### src/rtl/universal_shift_register_pkg.sv
// Shared types and helpers for the universal shift register slice.
// Contents: mode_t operation select, cnt_width() sizing helper.
// Imported by the interface, the counter and the top module.
package usr_pkg;

    typedef enum logic [2:0] {
        HOLD = 3'd0,
        LOAD = 3'd1,
        SHL  = 3'd2,
        SHR  = 3'd3,
        ROL  = 3'd4,
        ROR  = 3'd5,
        ASR  = 3'd6,
        CLR  = 3'd7
    } mode_t;

    // Bits needed to hold a shift count in the range 0..w inclusive.
    function automatic int cnt_width(input int w);
        return $clog2(w + 1);
    endfunction

endpackage

### src/rtl/universal_shift_register_if.sv
// Control/data bundle between a datapath block and the shift register.
// master: drives en, mode, d, sin_l, sin_r; observes q, sout_l, sout_r, cnt, done.
// slave:  the register itself (inputs and outputs mirrored).
interface universal_shift_register_if
    import usr_pkg::*;
#(
    parameter int WIDTH = 8,
    parameter int CW    = cnt_width(WIDTH)
);

    logic             en;
    mode_t            mode;
    logic [WIDTH-1:0] d;
    logic             sin_l;
    logic             sin_r;
    logic [WIDTH-1:0] q;
    logic             sout_l;
    logic             sout_r;
    logic [CW-1:0]    cnt;
    logic             done;

    modport master (
        output en, mode, d, sin_l, sin_r,
        input  q, sout_l, sout_r, cnt, done
    );

    modport slave (
        input  en, mode, d, sin_l, sin_r,
        output q, sout_l, sout_r, cnt, done
    );

endinterface

### src/rtl/universal_shift_register_shift_counter.sv
// Saturating shift counter with a one-cycle completion pulse (falling-edge clocked).
// Latency: cnt and done update one falling edge after inc/clr.
// Backpressure: none; inc while saturated is absorbed, done does not re-pulse.
// Ports: i_clk, i_rst (sync, active-high), i_inc, i_clr, o_cnt, o_done.
module shift_counter
    import usr_pkg::*;
#(
    parameter int MAX = 8,
    parameter int CW  = cnt_width(MAX)
) (
    input  logic          i_clk,
    input  logic          i_rst,
    input  logic          i_inc,
    input  logic          i_clr,
    output logic [CW-1:0] o_cnt,
    output logic          o_done
);

    logic [CW-1:0] r_cnt;
    logic          r_done;
    logic          w_sat;
    logic          w_last;

    assign w_sat  = (r_cnt == CW'(MAX));
    assign w_last = (r_cnt == CW'(MAX - 1));

    always_ff @(negedge i_clk) begin
        if (i_rst) begin
            r_cnt  <= '0;
            r_done <= 1'b0;
        end else if (i_clr) begin
            r_cnt  <= '0;
            r_done <= 1'b0;
        end else if (i_inc && !w_sat) begin
            r_cnt  <= r_cnt + 1'b1;
            // Pulse only on the step that reaches MAX; saturated shifts skip this branch.
            r_done <= w_last;
        end else begin
            r_done <= 1'b0;
        end
    end

    assign o_cnt  = r_cnt;
    assign o_done = r_done;

endmodule

### src/rtl/universal_shift_register.sv
// WIDTH-bit universal shift register: hold/load/shift/rotate/ASR/clear, falling-edge clocked.
// Latency: every operation is visible one falling edge later; sout_l/sout_r are combinational from q.
// Backpressure: none; en=0 freezes q and cnt and suppresses done.
// Ports: clk, rst (sync, active-high), bus (slave modport: en, mode, d, sin_l, sin_r -> q, sout_l, sout_r, cnt, done).
module universal_shift_register
    import usr_pkg::*;
#(
    parameter int               WIDTH     = 8,
    parameter logic [WIDTH-1:0] RESET_VAL = '0
) (
    input  logic                        clk,
    input  logic                        rst,
    universal_shift_register_if.slave   bus
);

    logic [WIDTH-1:0] r_q;
    logic [WIDTH-1:0] w_q_nxt;
    logic             w_inc;
    logic             w_clr;

    // Shifts are written with shift operators plus an OR-ed fill bit so the
    // same expressions stay legal at WIDTH=1 (rotates and ASR degenerate to hold).
    always_comb begin
        w_q_nxt = r_q;
        w_inc   = 1'b0;
        w_clr   = 1'b0;
        if (bus.en) begin
            case (bus.mode)
                HOLD: w_q_nxt = r_q;
                LOAD: begin
                    w_q_nxt = bus.d;
                    w_clr   = 1'b1;
                end
                SHL: begin
                    w_q_nxt = (r_q << 1) | WIDTH'(bus.sin_r);
                    w_inc   = 1'b1;
                end
                SHR: begin
                    w_q_nxt = (r_q >> 1) | (WIDTH'(bus.sin_l) << (WIDTH - 1));
                    w_inc   = 1'b1;
                end
                ROL: begin
                    w_q_nxt = (r_q << 1) | WIDTH'(r_q[WIDTH-1]);
                    w_inc   = 1'b1;
                end
                ROR: begin
                    w_q_nxt = (r_q >> 1) | (WIDTH'(r_q[0]) << (WIDTH - 1));
                    w_inc   = 1'b1;
                end
                ASR: begin
                    w_q_nxt = (r_q >> 1) | (WIDTH'(r_q[WIDTH-1]) << (WIDTH - 1));
                    w_inc   = 1'b1;
                end
                CLR: begin
                    // Clears to zero, deliberately not to RESET_VAL.
                    w_q_nxt = '0;
                    w_clr   = 1'b1;
                end
                default: w_q_nxt = r_q;
            endcase
        end
    end

    always_ff @(negedge clk) begin
        if (rst) begin
            r_q <= RESET_VAL;
        end else begin
            r_q <= w_q_nxt;
        end
    end

    shift_counter #(
        .MAX (WIDTH)
    ) u_shift_counter (
        .i_clk  (clk),
        .i_rst  (rst),
        .i_inc  (w_inc),
        .i_clr  (w_clr),
        .o_cnt  (bus.cnt),
        .o_done (bus.done)
    );

    assign bus.q      = r_q;
    assign bus.sout_l = r_q[WIDTH-1];
    assign bus.sout_r = r_q[0];

endmodule

### src/flat_wrapper.sv
// flat-port wrapper written by rule: the top's interface ports become plain ports
module universal_shift_register_flat import usr_pkg::*;
#(
    parameter int               WIDTH     = 8,
    parameter logic [WIDTH-1:0] RESET_VAL = '0
)
  (clk, rst, bus_en, bus_mode, bus_d, bus_sin_l, bus_sin_r, bus_q, bus_sout_l, bus_sout_r, bus_cnt, bus_done);
  universal_shift_register_if #(.WIDTH(WIDTH)) bus_i ();
  input  logic clk;
  input  logic rst;
  input wire logic [$bits(bus_i.en)-1:0] bus_en;
  input wire logic [$bits(bus_i.mode)-1:0] bus_mode;
  input wire logic [$bits(bus_i.d)-1:0] bus_d;
  input wire logic [$bits(bus_i.sin_l)-1:0] bus_sin_l;
  input wire logic [$bits(bus_i.sin_r)-1:0] bus_sin_r;
  output wire logic [$bits(bus_i.q)-1:0] bus_q;
  output wire logic [$bits(bus_i.sout_l)-1:0] bus_sout_l;
  output wire logic [$bits(bus_i.sout_r)-1:0] bus_sout_r;
  output wire logic [$bits(bus_i.cnt)-1:0] bus_cnt;
  output wire logic [$bits(bus_i.done)-1:0] bus_done;
  assign bus_i.en = bus_en;
  assign bus_i.mode = bus_mode;
  assign bus_i.d = bus_d;
  assign bus_i.sin_l = bus_sin_l;
  assign bus_i.sin_r = bus_sin_r;
  assign bus_q = bus_i.q;
  assign bus_sout_l = bus_i.sout_l;
  assign bus_sout_r = bus_i.sout_r;
  assign bus_cnt = bus_i.cnt;
  assign bus_done = bus_i.done;
  universal_shift_register #(.WIDTH(WIDTH), .RESET_VAL(RESET_VAL)) u_core (.clk(clk), .rst(rst), .bus(bus_i));
endmodule
### config.mk
export PLATFORM = ihp-sg13g2
export DESIGN_NAME = universal_shift_register_flat
export DESIGN_NICKNAME = d
export VERILOG_FILES = /design/src/rtl/universal_shift_register_pkg.sv /design/src/rtl/universal_shift_register_if.sv /design/src/rtl/universal_shift_register_shift_counter.sv /design/src/rtl/universal_shift_register.sv /design/src/flat_wrapper.sv
export SDC_FILE = /design/constraint.sdc
export NUM_CORES = 1
export LEC_CHECK = 0
export BUFFER_PORTS_ARGS = -buffer_cell sg13g2_buf_2
export CORE_AREA = 18 18 81 84
export DETAILED_ROUTE_END_ITERATION = 8
export DIE_AREA = 0 0 99 102
export PLACE_DENSITY = 0.66
export SKIP_CTS_REPAIR_TIMING = 1
export SYNTH_ARGS = -nofsm -noshare
export SYNTH_HDL_FRONTEND = slang
export SYNTH_HIERARCHICAL = 1
export SYNTH_SLANG_ARGS = --single-unit
### constraint.sdc
create_clock -name clk -period 0.8 [get_ports clk]
set_input_delay 0 -clock clk [delete_from_list [all_inputs] [get_ports clk]]
set_output_delay 0 -clock clk [all_outputs]
set_load 0.02 [all_outputs]
==> results of run 1 <==
==> stage by stage <==
step / hold WS, ns / setup TNS (ns) / cells
after detailed placement: 0.277 / -4.84 / 161
final: 0.367 / -3.03 / 197
after global placement: 0.285 / -4.72 / 161
after global routing: 0.375 / -4.22 / 197
after floorplan: 0.334 / -3.24 / 107
after CTS: 0.303 / -4.29 / 176
==> path summary, 6_finish.rpt <==
check,depth (start not counted),end
min,2,u_core/u_shift_counter/o_done
max,8,u_core/u_shift_counter/o_cnt[3]
max reg2reg,6,u_core/bus.q[1]
min reg2reg,2,u_core/u_shift_counter/o_done
==> layout make-up <==
type | instances | area, µm²
tie cells | 13 | 94.3
repair buffers | 80 | 991
flip-flops and latches | 13 | 659
clock inverters | 14 | 76.2
clock buffers | 3 | 27.2
multi-input cells | 62 | 713
fillers | 226 | 1380
inverters | 12 | 68.9
==> registers in the layout, summed over array words and instances (netlist names) <==
name                           count
u_core/u_shift_counter/o_done      1
u_core/bus.q                       8
u_core/u_shift_counter/o_cnt       4
==> cell usage after synthesis, types with 3 or more instances <==
| cell | count | area [µm²] |
|---|---|---|
| a21oi_1 | 4 | 36.3 |
| a221oi_1 | 12 | 174 |
| a22oi_1 | 3 | 32.5 |
| dfrbpq_1 | 13 | 637 |
| inv_1 | 14 | 76.2 |
| nand2_1 | 7 | 50.8 |
| nand2b_1 | 3 | 27.2 |
| nor2_1 | 8 | 58.1 |
| nor4_1 | 3 | 32.7 |
| xnor2_1 | 4 | 58.1 |
==> cells in the final DEF (no fill, tap or decap), types with 6 or more instances in the layout <==
| master | synthesis | final |
|---|---|---|
| tiehi | 2 | 13 |
| nor2_1 | 8 | 8 |
| buf_8 | 1 | 18 |
| buf_2 | 0 | 21 |
| a221oi_1 | 12 | 12 |
| dfrbpq_2 | 0 | 12 |
| nand2_1 | 7 | 6 |
| inv_1 | 14 | 24 |
| buf_1 | 2 | 41 |
==> report_power, final <==
part	switching (mW)	internal [mW]
Clock	0.217	0.129
Sequential	0.0215	0.937
Combinational	0.167	0.224
Total	0.406	1.29
==> logic make-up after synthesis <==
| logic type | after synthesis |
|---|---|
| DFF | 13 |
| muxes | 1 |
| and+or+nand+nor | 31 |
| other | 2 |
| AOI/OAI and AO/OA | 25 |
| buffers and inverters | 19 |
| xor gates and xnor gates | 5 |
==> layer usage <==
| layer | share of wire | wire (µm) | global-route usage | vias up |
|---|---|---|---|---|
| Metal5 | 0.0032 | 12 | 0 | - |
| Metal3 | 0.40 | 1480 | 0.0740 | 22 |
| Metal1 | - | - | - | 537 |
| Metal2 | 0.58 | 2160 | 0.128 | 417 |
| Metal4 | 0.019 | 71 | 0 | 2 |
==> worst max-delay path, delay by kind of cell <==
kind | cells | cell delay [ns]
xor gates and xnor gates | 1 | 0.13
and+or+nand+nor | 5 | 0.41
buffers and inverters | 2 | 0.12
==> results.yml, run 1 <==
run_status:
  status: "finished with violations"
  violations: "setup timing"
logic_synthesis:
  syn_area_um2: 1520
  synth_compound_area_frac: 0.210
  ys_warn_count: 5
  ys_types: 30
  synth-simple-area-share: 0.186
  synth_xor_area_frac: 0.0479
  ys_seq_area_frac: 0.420
  avgSynthCellArea_um2: 15.8
  syn_inst: 96
  ys_ff_latch: 13
  synthMuxAreaShare: 0.0120
  synth_comb_area_leader: "compound AO/OA/AOI/OAI gates"
  synth_ff_type: "dfrbpq_1"
setup_path:
  path_max_fanout: 6
  arrival_ns: 0.65
  cp.required_ns: 0.49
  crit_path_top_delay_cell: "nand4_1"
  worstReg2RegStart: "u_core/bus.q[0]"
  end_kind: "flop"
  crit_chain: "buf_16, buf_1, nand2_1, nor2_1, nor3_2, nand4_1, xnor2_1, nor2_1"
  critPathKind: "in2reg"
  r2r_slack_ns: -0.06
  startpoint_type: "input port"
  critPathMostFrequentCell: "nor2_1"
  max_stage_delay_ns: 0.14
  startpoint: "bus_mode[1]"
timing:
  final.setup_skew_ns: 0.00395
  setup_viol: 28
  drv_fanout: 0
  slew_headroom: 0.926
  worst_pin_slew_ns: 0.187
  drv_slew: 0
  setup_slack_ns: -0.158
  hold_viol_final: 0
  rsz0062_at_grt: "yes"
clock_network:
  cts_tree: "built"
  cts.sinks: 13
  cts.path.max_buffers: 2
  cts-root-buf: "buf_2"
  clkTransAtPathRegs_ns: 0.03
  cts_inserted_buffers: 3
  insertion_delay_ns: 0.21
  htree_levels: 1
routing:
  ant_nets: 0
  drt-initial-drc-count: 76
  post_drt_wl_per_cell_um: 18.9
  vias_per_cell: 4.96
  drc_errors: 0
  drt_pass1_iterations: 4
  num_vias: 978
  wl_mm: 3.72
die:
  die_w_um: 99
  io_pins: 31
  die_area_um2: 10100
  start_util: 0.378
  fp.coreArea_um2: 4010
  fp-row-count: 17
  tapCellCount: 0
  die_h_um: 102
pwr:
  powerDensity_nw_per_um2: 645
  p_leak_nw: 105
  vdd.ir_drop.worst_uv: 4930
  power_mw: 1.70
placement:
  globalplace.congestion: 0.498
  dpl.hpwl_mm: 2.78
  portBuffers: 30
  post-place-ws_ns: -0.417
  place_area_um2: 2030
final_layout:
  final_util: 0.656
  final_net_count: 214
  drive_gt1_frac: 0.335
  area_growth_pct: 73.5
  diodes: 0
  final_cell_area_um2: 2630
global_route:
  grt_pass1_vias: 917
  grt_overflow: 0
  grt_usage: 0.0491
  grt_pass1_wl_mm: 5.54
  antenna_found_initial: 0
  grt_max_degree: 9
job:
  drv_cap: 0
worst_hold_path:
  hold_class: "reg2reg"
  min_from: "u_core/u_shift_counter/o_cnt[3]"
(Power assumes the default switching activity.)
==> run 2: changes to the inputs <==
--- a/config.mk
+++ b/config.mk
@@ -6,10 +6,10 @@
 export NUM_CORES = 1
 export LEC_CHECK = 0
 export BUFFER_PORTS_ARGS = -buffer_cell sg13g2_buf_2
-export CORE_AREA = 18 18 81 84
+export CAP_MARGIN = 20
+export CORE_AREA = 24 24 87 90
 export DETAILED_ROUTE_END_ITERATION = 8
-export DIE_AREA = 0 0 99 102
-export PLACE_DENSITY = 0.66
+export DIE_AREA = 0 0 111 114
 export SKIP_CTS_REPAIR_TIMING = 1
 export SYNTH_ARGS = -nofsm -noshare
 export SYNTH_HDL_FRONTEND = slang
==> constraint.sdc (replaced) <==
create_clock -name clk -period 0.9 [get_ports clk]
set_input_delay 0 -clock clk [delete_from_list [all_inputs] [get_ports clk]]
set_output_delay 0 -clock clk [all_outputs]
set_load 0.02 [all_outputs]
==> run 2 against run 1 <==
  * The flow still finishes with violations (setup timing)
  * Cell area increased by 0.21%
  * Critical endpoint is now u_core/u_shift_counter/o_cnt[2]
  * Critical path type unchanged
  * Core utilization increased by 3.7 points
  * Combinational power down 8.2%
  * Via count up 2.2%
  * Non-clock buffer count fell by 4
  * Count of clock-buffer cells in the layout is the same
  * Register-to-register slack better by 0.09 ns
  * Clock power fell by 8.1%
  * Clock skew up 0.0069 ns
==> results.yml, run 2 (synthesized netlist as in run 1, its figures left out) <==
final_layout:
  diodes: 0
  area_growth_pct: 73.9
  multi_input_area_um2: 731
  final_cell_area_um2: 2630
  nFillCells: 188
  seqCellArea_um2: 659
  most-common-layout-cells: "buf_1, inv_1, buf_2, buf_8, tiehi"
  largest_reg_flops: 8
  layout_commonest_cell: "buf_1"
  final_net_count: 210
  drive_gt1_frac: 0.363
  final_cells: 193
die:
  fp.coreArea_um2: 3800
  fp-row-count: 16
  die_area_um2: 12700
  start_util: 0.398
  tapCellCount: 0
  die_h_um: 114
  io_pins: 31
  die_w_um: 111
placement:
  dpl.hpwl_mm: 2.85
  globalplace.congestion: 0.511
  portBuffers: 30
  dp.cells: 156
  place_area_um2: 1980
routing:
  drt_pass1_iterations: 4
  post_drt_wl_per_cell_um: 21.9
  wl_mm: 4.22
  num_vias: 1000
  drc_errors: 0
  drt-initial-drc-count: 62
  vias_per_cell: 5.18
  ant_nets: 0
worst_hold_path:
  hold_class: "reg2reg"
  min_from: "u_core/u_shift_counter/o_cnt[1]"
  min_path_cells: 2
  min_to: "u_core/u_shift_counter/o_cnt[1]"
pwr:
  clockPowerShare: 0.208
  powerDensity_nw_per_um2: 582
  power_mw: 1.53
  p_int_mw: 1.15
  p_leak_nw: 96.0
  share_seq_of_total_power: 0.558
  combPwrFrac: 0.235
  vdd.ir_drop.worst_uv: 2870
  swShare: 0.248
  p_sw_mw: 0.381
clock_network:
  cts_tree: "built"
  cts-root-buf: "buf_2"
  cts_inserted_buffers: 3
  cts.sinks: 13
  htree_levels: 1
  cts.path.max_buffers: 2
  clkTransAtPathRegs_ns: 0.03
  insertion_delay_ns: 0.22
setup_path:
  path_max_fanout: 6
  crit_chain: "buf_16, nand2_2, nor2_2, nor3_2, nand3_1, buf_1, xnor2_1, nor2_1"
  startpoint_type: "input port"
  worst-path-buf-inv: 2
  crit_path_top_delay_cell: "nand3_1"
  worstReg2RegStart: "u_core/u_shift_counter/o_cnt[0]"
  end_kind: "flop"
  reg2reg_to: "u_core/u_shift_counter/o_cnt[2]"
  critical_path.top_delay_family: "simple AND/OR/NAND/NOR gates"
  cp.required_ns: 0.54
  rr_worst_depth: 5
  r2r_slack_ns: 0.03
  critPathKind: "in2reg"
  arrival_ns: 0.69
  max_stage_delay_ns: 0.15
timing:
  drv_slew: 0
  slew_headroom: 0.925
  hold_viol_final: 0
  worst_pin_slew_ns: 0.189
  setup_viol: 27
  rsz0062_at_grt: "yes"
  drv_fanout: 0
  final.setup_skew_ns: 0.0109
  setup_slack_ns: -0.147
  tns_ns: -1.64
global_route:
  grt_usage: 0.0382
  grt_pass1_vias: 901
  grt_max_degree: 9
  antenna_found_initial: 0
  grt_pass1_wl_mm: 5.31
  grt_overflow: 0
run_status:
  status: "finished with violations"
  violations: "setup timing"
job:
  drv_cap: 0
run 2: changes by cell type in the layout (fill, tap and decap cells not counted), sizes merged:
cell / previous run / this run
buf: 83 / 79
run 2: per-stage QoR:
| stage | setup slack [ns] | hold slack [ns] | utilization |
|---|---|---|---|
| global placement | -0.338 | 0.289 | 0.522 |
| detailed placement | -0.352 | 0.287 | 0.522 |
| floorplan | -0.272 | 0.334 | - |
| CTS | -0.162 | 0.298 | 0.546 |
| global route | -0.163 | 0.370 | 0.693 |
| finish | -0.147 | 0.347 | 0.693 |
run 2: layout make-up:
class                   count  area share
tie cells                  13      0.0358
flip-flops and latches     13       0.250
clock inverters            14      0.0289
multi-input cells          62       0.278
repair buffers             76       0.370
inverters                  12      0.0275
clock buffers               3      0.0103
run 2: worst max-delay path by stage:
stage | from | cells after the start | endpoint | slack, ns
3_3_place_gp | bus_mode[2] | 6 | u_core/bus.q[1] | -0.34
2_1_floorplan | bus_mode[1] | 6 | u_core/bus.q[2] | -0.27
3_5_place_dp | bus_mode[2] | 6 | u_core/bus.q[6] | -0.35
4_1_cts | u_core/bus.q[7] | 1 | bus_q[7] | -0.16
6_report | bus_mode[1] | 8 | u_core/u_shift_counter/o_cnt[2] | -0.15
5_1_grt | bus_mode[1] | 8 | u_core/u_shift_counter/o_cnt[2] | -0.16
run 2: metal layers:
layer	track usage	vias up	wire (µm)
Metal5	0	-	0
Metal4	0	0	65
Metal3	0.0628	23	1670
Metal2	0.0941	448	2480
Metal1	-	529	-
run 2: power groups by stage:
stage	registers [mW]	clock network (mW)	logic (mW)
after floorplan	0.865	0.0704	0.124
after global placement	0.852	0.0704	0.222
after detailed placement	0.854	0.0704	0.225
after CTS	0.846	0.319	0.226
after global routing	0.855	0.378	0.384
final	0.854	0.318	0.360
run 2: worst min-delay path: stages, from the launching register on:
cell	delay (ns)
dfrbpq_2	0.20
xnor2_1	0.08
nor2_1	0.03
==> run 3: changes to the inputs <==
==> constraint.sdc (replaced) <==
create_clock -name clk -period 0.99 [get_ports clk]
set_input_delay 0 -clock clk [delete_from_list [all_inputs] [get_ports clk]]
set_output_delay 0 -clock clk [all_outputs]
set_load 0.02 [all_outputs]
==> run 3 against run 2 <==
  * The flow still finishes with violations (setup timing)
  * Final cell count stayed put
  * Wire length is 6.5% lower
  * Non-clock buffer count stayed put
  * Via count is 3.8% lower
  * Clock skew is 0.0011 ns lower
  * Largest cell class unchanged
  * Die area stayed put
  * Worst hold slack worse by 0.0014 ns
  * Highest routed layer unchanged
  * Count of clock-buffer cells in the layout stayed put
  * Total power is 9.7% lower
==> results.yml, run 3 (synthesized netlist as in run 1, its figures left out) <==
final_layout:
  layout_commonest_cell: "buf_1"
  largest_reg_flops: 8
  drive_gt1_frac: 0.337
  most-common-layout-cells: "buf_1, inv_1, buf_8"
  final_cells: 193
  diodes: 0
  area_growth_pct: 72.9
  final_net_count: 210
placement:
  portBuffers: 30
  dp.cells: 157
  dpl.hpwl_mm: 2.87
  post-place-ws_ns: -0.312
  globalplace.congestion: 0.509
die:
  tapCellCount: 0
  fp-row-count: 16
  die_w_um: 111
  fp.coreArea_um2: 3800
  io_pins: 31
  start_util: 0.398
  die_area_um2: 12700
  die_h_um: 114
run_status:
  status: "finished with violations"
  violations: "setup timing"
clock_network:
  cts.path.max_buffers: 2
  insertion_delay_ns: 0.22
  cts_tree: "built"
  cts.sinks: 13
  cts-root-buf: "buf_2"
  htree_levels: 1
  cts_inserted_buffers: 3
  clkTransAtPathRegs_ns: 0.03
setup_path:
  end_kind: "flop"
  arrival_ns: 0.64
  startpoint_type: "input port"
  critical_path.top_delay_family: "compound AO/OA/AOI/OAI gates"
  crit_chain: "buf_16, xnor2_1, a21oi_2, buf_1, nand2_1, a221oi_1"
  cp.required_ns: 0.57
  worst-path-buf-inv: 2
  path_max_fanout: 7
  crit_path_top_delay_cell: "a21oi_2"
  max_stage_delay_ns: 0.18
  critPathKind: "in2reg"
global_route:
  grt_usage: 0.0387
  grt_pass1_wl_mm: 5.52
  antenna_found_initial: 0
  grt_max_degree: 9
  grt_overflow: 0
  grt_pass1_vias: 933
timing:
  worst_pin_slew_ns: 0.178
  setup_slack_ns: -0.0711
  slew_headroom: 0.929
  rsz0062_at_grt: "yes"
  tns_ns: -0.395
  hold_viol_final: 0
  final.setup_skew_ns: 0.00978
  drv_slew: 0
  setup_viol: 13
  drv_fanout: 0
pwr:
  powerDensity_nw_per_um2: 528
  power_mw: 1.38
  vdd.ir_drop.worst_uv: 4900
  p_leak_nw: 95.3
worst_hold_path:
  hold_class: "reg2reg"
routing:
  vias_per_cell: 4.98
  drt_pass1_iterations: 4
  post_drt_wl_per_cell_um: 20.4
  drc_errors: 0
  wl_mm: 3.94
  num_vias: 962
  ant_nets: 0
  drt-initial-drc-count: 42
job:
  drv_cap: 0
==> run 3: changes by cell type in the layout (fill, tap and decap cells not counted) <==
cell,before,now
and2_2,1,0
nand2_2,5,2
and2_1,0,1
buf_1,38,39
buf_2,19,18
nand2_1,2,5
==> run 3: cell type report <==
cell class,count,area (µm²)
inverters,12,72.6
multi-input cells,62,719
fillers,197,1180
clock buffers,3,27.2
flip-flops and latches,13,659
clock inverters,14,76.2
repair buffers,76,973
tie cells,13,94.3
==> run 3: report_power, final <==
| part | internal [mW] | total (mW) | switching, mW |
|---|---|---|---|
| clock network | 0.104 | 0.289 | 0.184 |
| logic | 0.181 | 0.318 | 0.137 |
| registers | 0.757 | 0.776 | 0.0192 |
==> run 3: routing by layer <==
layer,vias up,part of all wire,global-route usage,wire (µm)
Metal5,-,0,0,0
Metal4,0,0.017,0,68
Metal3,19,0.42,0.0639,1650
Metal2,414,0.56,0.0949,2220
Metal1,529,-,-,-
==> run 3: worst register-to-register path, stage delays in order, from the launching register on <==
cell      delay, ns
dfrbpq_2       0.20
buf_1          0.10
buf_1          0.09
nand3_1        0.13
buf_1          0.11
nor4_2         0.08
==> run 3: final timing paths <==
kind,cells after the start,from,to,slack (ns)
worst max register to register,5,u_core/u_shift_counter/o_cnt[0],u_core/u_shift_counter/o_done,0.16
worst max-delay path,6,bus_mode[1],u_core/bus.q[3],-0.07
worst min-delay path,2,u_core/bus.q[0],u_core/bus.q[0],0.35
worst min register to register,2,u_core/bus.q[0],u_core/bus.q[0],0.35
==> run 3: through the flow <==
step | area [µm²] | hold WS [ns] | util
3_3_place_gp | 2010 | 0.288 | 0.529
3_5_place_dp | 2010 | 0.289 | 0.529
2_1_floorplan | 1640 | 0.334 | -
4_1_cts | 2100 | 0.309 | 0.553
5_1_grt | 2620 | 0.366 | 0.689
6_report | 2620 | 0.345 | 0.689
